$ cat src/rtl/mem_pkg.sv
// Shared types for the RAM-backed FIFO controller.
// Output-stage state encoding and the RAM read latency.
package mem_pkg;

  typedef enum logic [1:0] {
    EMPTY = 2'd0,
    ONE   = 2'd1,
    TWO   = 2'd2
  } stage_state_e;

  localparam int RAM_RD_LAT = 1;

endpackage

$ cat src/rtl/fifo_out_stage.sv
// Two-entry output buffer fed by RAM read returns.
// Ports: capture/cap_data in, pop in, valid/head/stage_cnt out.
module fifo_out_stage
  import mem_pkg::*;
#(
  parameter int DATA_W = 32
) (
  input  logic              clk,
  input  logic              rst_n,
  input  logic              capture,
  input  logic [DATA_W-1:0] cap_data,
  input  logic              pop,
  output logic              valid,
  output logic [DATA_W-1:0] head,
  output logic [1:0]        stage_cnt
);

  stage_state_e      state_q;
  stage_state_e      state_d;
  logic [DATA_W-1:0] d0_q;
  logic [DATA_W-1:0] d1_q;
  logic [DATA_W-1:0] d0_d;
  logic [DATA_W-1:0] d1_d;

  always_comb begin
    state_d = state_q;
    d0_d    = d0_q;
    d1_d    = d1_q;
    unique case (state_q)
      EMPTY: begin
        if (capture) begin
          d0_d    = cap_data;
          state_d = ONE;
        end
      end
      ONE: begin
        unique case ({capture, pop})
          2'b10: begin
            d1_d    = cap_data;
            state_d = TWO;
          end
          2'b01: state_d = EMPTY;
          // Head leaves as the new word arrives
          2'b11: d0_d = cap_data;
          default: ;
        endcase
      end
      TWO: begin
        if (pop) begin
          d0_d = d1_q;
          if (capture) d1_d = cap_data;
          else state_d = ONE;
        end
      end
      default: state_d = EMPTY;
    endcase
  end

  always_ff @(posedge clk) begin
    if (!rst_n) begin
      state_q <= EMPTY;
      d0_q    <= '0;
      d1_q    <= '0;
    end else begin
      state_q <= state_d;
      d0_q    <= d0_d;
      d1_q    <= d1_d;
    end
  end

  assign valid     = (state_q != EMPTY);
  assign head      = d0_q;
  assign stage_cnt = {state_q == TWO,
                      state_q == ONE};

endmodule

$ cat src/rtl/ram_fifo_ctrl.sv
// FIFO controller in front of a 1-cycle-latency SDP RAM.
// Ports: s_* input stream, m_* output stream, ram_* RAM side, count_o.
module ram_fifo_ctrl
  import mem_pkg::*;
#(
  parameter  int DATA_W = 32,
  parameter  int DEPTH  = 256,
  localparam int AW     = $clog2(DEPTH),
  localparam int CW     = AW + 2
) (
  input  logic              clk,
  input  logic              rst_n,
  input  logic              s_valid_i,
  output logic              s_ready_o,
  input  logic [DATA_W-1:0] s_data_i,
  output logic              m_valid_o,
  input  logic              m_ready_i,
  output logic [DATA_W-1:0] m_data_o,
  output logic [CW-1:0]     count_o,
  output logic              ram_wen_o,
  output logic [AW-1:0]     ram_waddr_o,
  output logic [DATA_W-1:0] ram_wdata_o,
  output logic              ram_ren_o,
  output logic [AW-1:0]     ram_raddr_o,
  input  logic [DATA_W-1:0] ram_rdata_i
);

  logic [AW-1:0] wptr_q;
  logic [AW-1:0] rptr_q;
  logic [AW:0]   ram_cnt_q;
  logic          rd_pend_q;
  logic [CW-1:0] count_q;
  logic [1:0]    stage_cnt;
  logic [2:0]    occ;
  logic          push;
  logic          pop;

  assign s_ready_o = rst_n &&
    (ram_cnt_q < (AW+1)'(DEPTH));
  assign push = s_valid_i && s_ready_o;
  assign pop  = m_valid_o && m_ready_i;

  // Stage words plus the read in flight
  assign occ = {1'b0, stage_cnt} +
               {2'b00, rd_pend_q};

  assign ram_ren_o = rst_n &&
    (ram_cnt_q != '0) &&
    (occ < (3'd2 + {2'b00, pop}));

  assign ram_wen_o   = push;
  assign ram_waddr_o = wptr_q;
  assign ram_wdata_o = s_data_i;
  assign ram_raddr_o = rptr_q;

  always_ff @(posedge clk) begin
    if (!rst_n) begin
      wptr_q    <= '0;
      rptr_q    <= '0;
      ram_cnt_q <= '0;
      rd_pend_q <= 1'b0;
      count_q   <= '0;
    end else begin
      if (push)      wptr_q <= wptr_q + AW'(1);
      if (ram_ren_o) rptr_q <= rptr_q + AW'(1);
      unique case ({push, ram_ren_o})
        2'b10:   ram_cnt_q <= ram_cnt_q + 1'b1;
        2'b01:   ram_cnt_q <= ram_cnt_q - 1'b1;
        default: ;
      endcase
      rd_pend_q <= ram_ren_o;
      // Total held only moves on the stream handshakes
      count_q <= count_q + CW'(push)
                         - CW'(pop);
    end
  end

  assign count_o = count_q;

  fifo_out_stage #(
    .DATA_W (DATA_W)
  ) u_stage (
    .clk       (clk),
    .rst_n     (rst_n),
    .capture   (rd_pend_q),
    .cap_data  (ram_rdata_i),
    .pop       (pop),
    .valid     (m_valid_o),
    .head      (m_data_o),
    .stage_cnt (stage_cnt)
  );

endmodule

$ cat config.mk
export PLATFORM = ihp-sg13g2
export DESIGN_NAME = ram_fifo_ctrl
export DESIGN_NICKNAME = d
export VERILOG_FILES = /design/src/rtl/mem_pkg.sv /design/src/rtl/fifo_out_stage.sv /design/src/rtl/ram_fifo_ctrl.sv
export SDC_FILE = /design/constraint.sdc
export NUM_CORES = 1
export LEC_CHECK = 0
export BUFFER_PORTS_ARGS = -buffer_cell sg13g2_buf_2
export CAP_MARGIN = 0
export CORE_MARGIN = 20
export CORE_UTILIZATION = 55
export DETAILED_ROUTE_END_ITERATION = 6
export PLACE_DENSITY_LB_ADDON = 0.1
export SYNTH_ARGS = -nofsm -noshare
export SYNTH_HDL_FRONTEND = slang
export SYNTH_HIERARCHICAL = 1
export SYNTH_SLANG_ARGS = --single-unit
$ cat constraint.sdc
create_clock -name clk -period 2.3 [get_ports clk]
set_clock_uncertainty 0.05 [all_clocks]
set_input_delay 0.23 -clock clk [delete_from_list [all_inputs] [get_ports clk]]
set_output_delay 0.23 -clock clk [all_outputs]
set_load 0.01 [all_outputs]
==> results.toml <==
[logic_synthesis]
synthCells = 605
yosysTopAreaCellShare_pct = 47.0
synth_area_leader_cell = "dfrbpq_1"
synth-compound-area-share_pct = 5.81
ys.flop_type = "dfrbpq_1"
yosysUniqueCellTypes = 35
yosysSeqAreaShare_pct = 47.0
synth_xor_area_share_pct = 4.37
ys_ff_latch = 102
yosysWarnings = 4
netlist_top_cells_area = "dfrbpq_1, mux2_1, and2_1, nand3_1, o21ai_1"
synth_comb_area_leader = "simple AND/OR/NAND/NOR gates"
syn_area_um2 = 10600
syn_area_per_cell_um2 = 17.6
synth.area.mux_share_pct = 12.0
synth-simple-area-share_pct = 21.5

[drt]
drt_iter0_drc = 187
drc_errors = 0
avgViaCountPerCell = 5.45
vias = 4416
post_drt_wl_per_cell_um = 21.9
wirelength_um = 17700
firstDrtPassIters = 4
antenna_left = 0

[critical_path]
path_class = "reg2reg"
cp_data_arrival_time_ns = 1.90
reg2reg_to = "ram_raddr_o[5]"
startpoint_type = "flop"
critPathCaptureType = "flop"
cpMostUsedCell = "nor2_1"
cp_top_family = "simple AND/OR/NAND/NOR gates"
critPathMaxFanout = 8
crit_slowest_cell = "nor2_1"
crit_end = "ram_raddr_o[5]"
cp_num_cells = 9
rrSetupSlack_ns = 0.52
required_ns = 2.42
critPathBufInv = 2
slowest_delay_ns = 0.26
cp-startpoint = "u_stage/state_q[0]"
r2r_cells = 9
crit_chain = "nand2b_1, inv_1, a21oi_1, a22oi_1, nor2_1, buf_1, nand4_1, xor2_1, nor2_1"
r2r_start = "u_stage/state_q[0]"

[placed_design]
globalplace.congestion = 0.499
hpwl_um = 13900
io_buffer_count = 97

[sta]
rsz0062_at_grt = "no"
fin_hold_ws_ns = 0.0653
drv_fanout = 1
finalHoldViolCount = 0
tightest_slew_ns = 0.351
finalSetupTns_ns = 0
finalCriticalPeriod_ns = 1.78
slew_violations = 0
max_freq_mhz = 563
slew-limit-headroom_pct = 86.0
layout_worst_path_cycle_share_pct = 77.2
setup_viol = 0

[clock_tree]
cts_sinks = 102
clock_tree.root_cell = "buf_8"
htreeDepth = 4
cts_hold_buf = 0
post-cts-setup-buffers = 0
clk_latency_ns = 0.30
clockBufferDepth = 2
path_clk_slew_ns = 0.03
cts_tree = "done"
ctsResizeCount = 0
cts_buffers = 17

[grt]
overflow = 0
grt_usage_pct = 7.64
first_global_vias = 4550
grt_start_max_net_pins = 17
grt_pass1_wl_um = 28200
antenna_found_initial = 0

[cells_and_area]
final_nets = 871
layout_commonest_cell = "buf_2"
drive_gt1_share_pct = 15.8
regArea_um2 = 5000
layout_common_cells = "buf_2, dfrbpq_1, tiehi, and2_1, mux2_1"
multi_input_area_um2 = 4640
fill_cells = 945
syn_to_final_growth_pct = 17.7
n_antenna_cell = 0

[die]
taps = 0
fp.dieArea_um2 = 32000
die_h_um = 179
core_um2 = 18900
core.rowCount = 36
die_width_um = 179
start_util_pct = 56.3
io_pins = 162

[pwr]
comb_power_share_pct = 22.3
ir_drop_mv = 11.4
p_leak_nw = 470
seqPwrFrac_pct = 51.5
pwr_density_cell_nw_per_um2 = 482
p_int_mw = 4.60
clkPwrFrac_pct = 26.2
power_switching_mw = 1.42
sw_frac_of_total_pct = 23.6

[outcome]
outcome = "finished, violations left"
violations = "max-fanout violations"

[min_path]
hold_path.class = "in2reg"

[job]
cap_violations = 0
[cells in the mapped netlist (3+ instances only)]
library cell and number:
xor2_1 18, a21o_1 5, dfrbpq_1 102, a22oi_1 7, and3_1 5, xnor2_1 14
nor4_2 3, or3_1 3, a21oi_1 6, mux2_1 68, nor3_1 7, nand3b_1 3
nand3_1 47, buf_4 3, or4_1 4, nand2_1 45, buf_8 16, nor2_1 43
o21ai_1 45, or2_1 5, nand4_1 4, buf_2 3, nor2b_1 4, nand2b_1 5
buf_16 3, and2_1 74, buf_1 44, inv_1 7
[per-stage QoR]
| step | instances | util (%) | cell area (µm²) | total power, mW | setup slack, ns |
|---|---|---|---|---|---|
| detailed placement | 784 | 62.0 | 11700 | 4.48 | 0.533 |
| CTS | 811 | 66.2 | 12500 | 6.08 | 0.514 |
| floorplan | 705 | - | 11300 | 4.29 | 0.817 |
| global placement | 784 | 62.0 | 11700 | 4.43 | 0.588 |
| finish | 811 | 66.2 | 12500 | 6.03 | 0.524 |
| global route | 811 | 66.2 | 12500 | 6.32 | 0.331 |
[cell families after synthesis]
family / Yosys count
AND/OR/NAND/NOR: 256
flip-flops: 102
buffers and inverters: 79
multiplexers: 70
AO/OA/AOI/OAI: 64
XOR/XNOR: 32
other: 2
[power by group through the flow]
| stage | clock (mW) | combinational (mW) | sequential [mW] |
|---|---|---|---|
| 5_1_grt | 1.68 | 1.49 | 3.14 |
| 3_3_place_gp | 0 | 1.32 | 3.11 |
| 2_1_floorplan | 0 | 1.16 | 3.13 |
| 3_5_place_dp | 0 | 1.35 | 3.13 |
| 6_report | 1.58 | 1.34 | 3.10 |
| 4_1_cts | 1.61 | 1.36 | 3.11 |
[registers in the layout (all words and copies together) (netlist names)]
name / cells
count_o: 10
ram_waddr_o: 8
ram_raddr_o: 8
u_stage/state_q: 2
u_stage/d1_q: 32
rd_pend_q: 1
ram_cnt_q: 9
u_stage/head: 32
[layout make-up]
class / count / share of cell area, %
flip-flops and latches: 102 / 40.0
multi-input cells: 422 / 37.1
repair buffers: 149 / 10.1
clock buffers: 17 / 5.99
tie cells: 102 / 5.92
clock inverters: 10 / 0.435
inverters: 9 / 0.421
[how the worst min path moves through the flow]
| stage | end | cells after the start | startpoint |
|---|---|---|---|
| final | ram_cnt_q[2] | 2 | rst_n |
| after global routing | ram_cnt_q[2] | 2 | rst_n |
| after CTS | ram_cnt_q[2] | 2 | rst_n |
| after detailed placement | u_stage/head[15] | 2 | u_stage/head[15] |
| after global placement | u_stage/head[15] | 2 | u_stage/head[15] |
| after floorplan | u_stage/head[20] | 2 | u_stage/head[20] |
[worst register-to-register path, stage by stage, from the launching register on]
cell and delay, ns:
dfrbpq_1 0.23, nand2b_1 0.20, inv_1 0.08, a21oi_1 0.10, a22oi_1 0.15, nor2_1 0.26
buf_1 0.24, nand4_1 0.16, xor2_1 0.13, nor2_1 0.05
[metal layers]
metal / routed length (µm) / global-route usage (%) / share of wire, % / up-vias
Metal4: 336 / 0.229 / 1.9 / 0
Metal1: - / - / - / 2387
Metal2: 9940 / 19.8 / 56 / 1967
Metal3: 7460 / 11.5 / 42 / 62
Metal5: 0 / 0 / 0 / -
No activity file was read; power rests on OpenSTA's default activity.
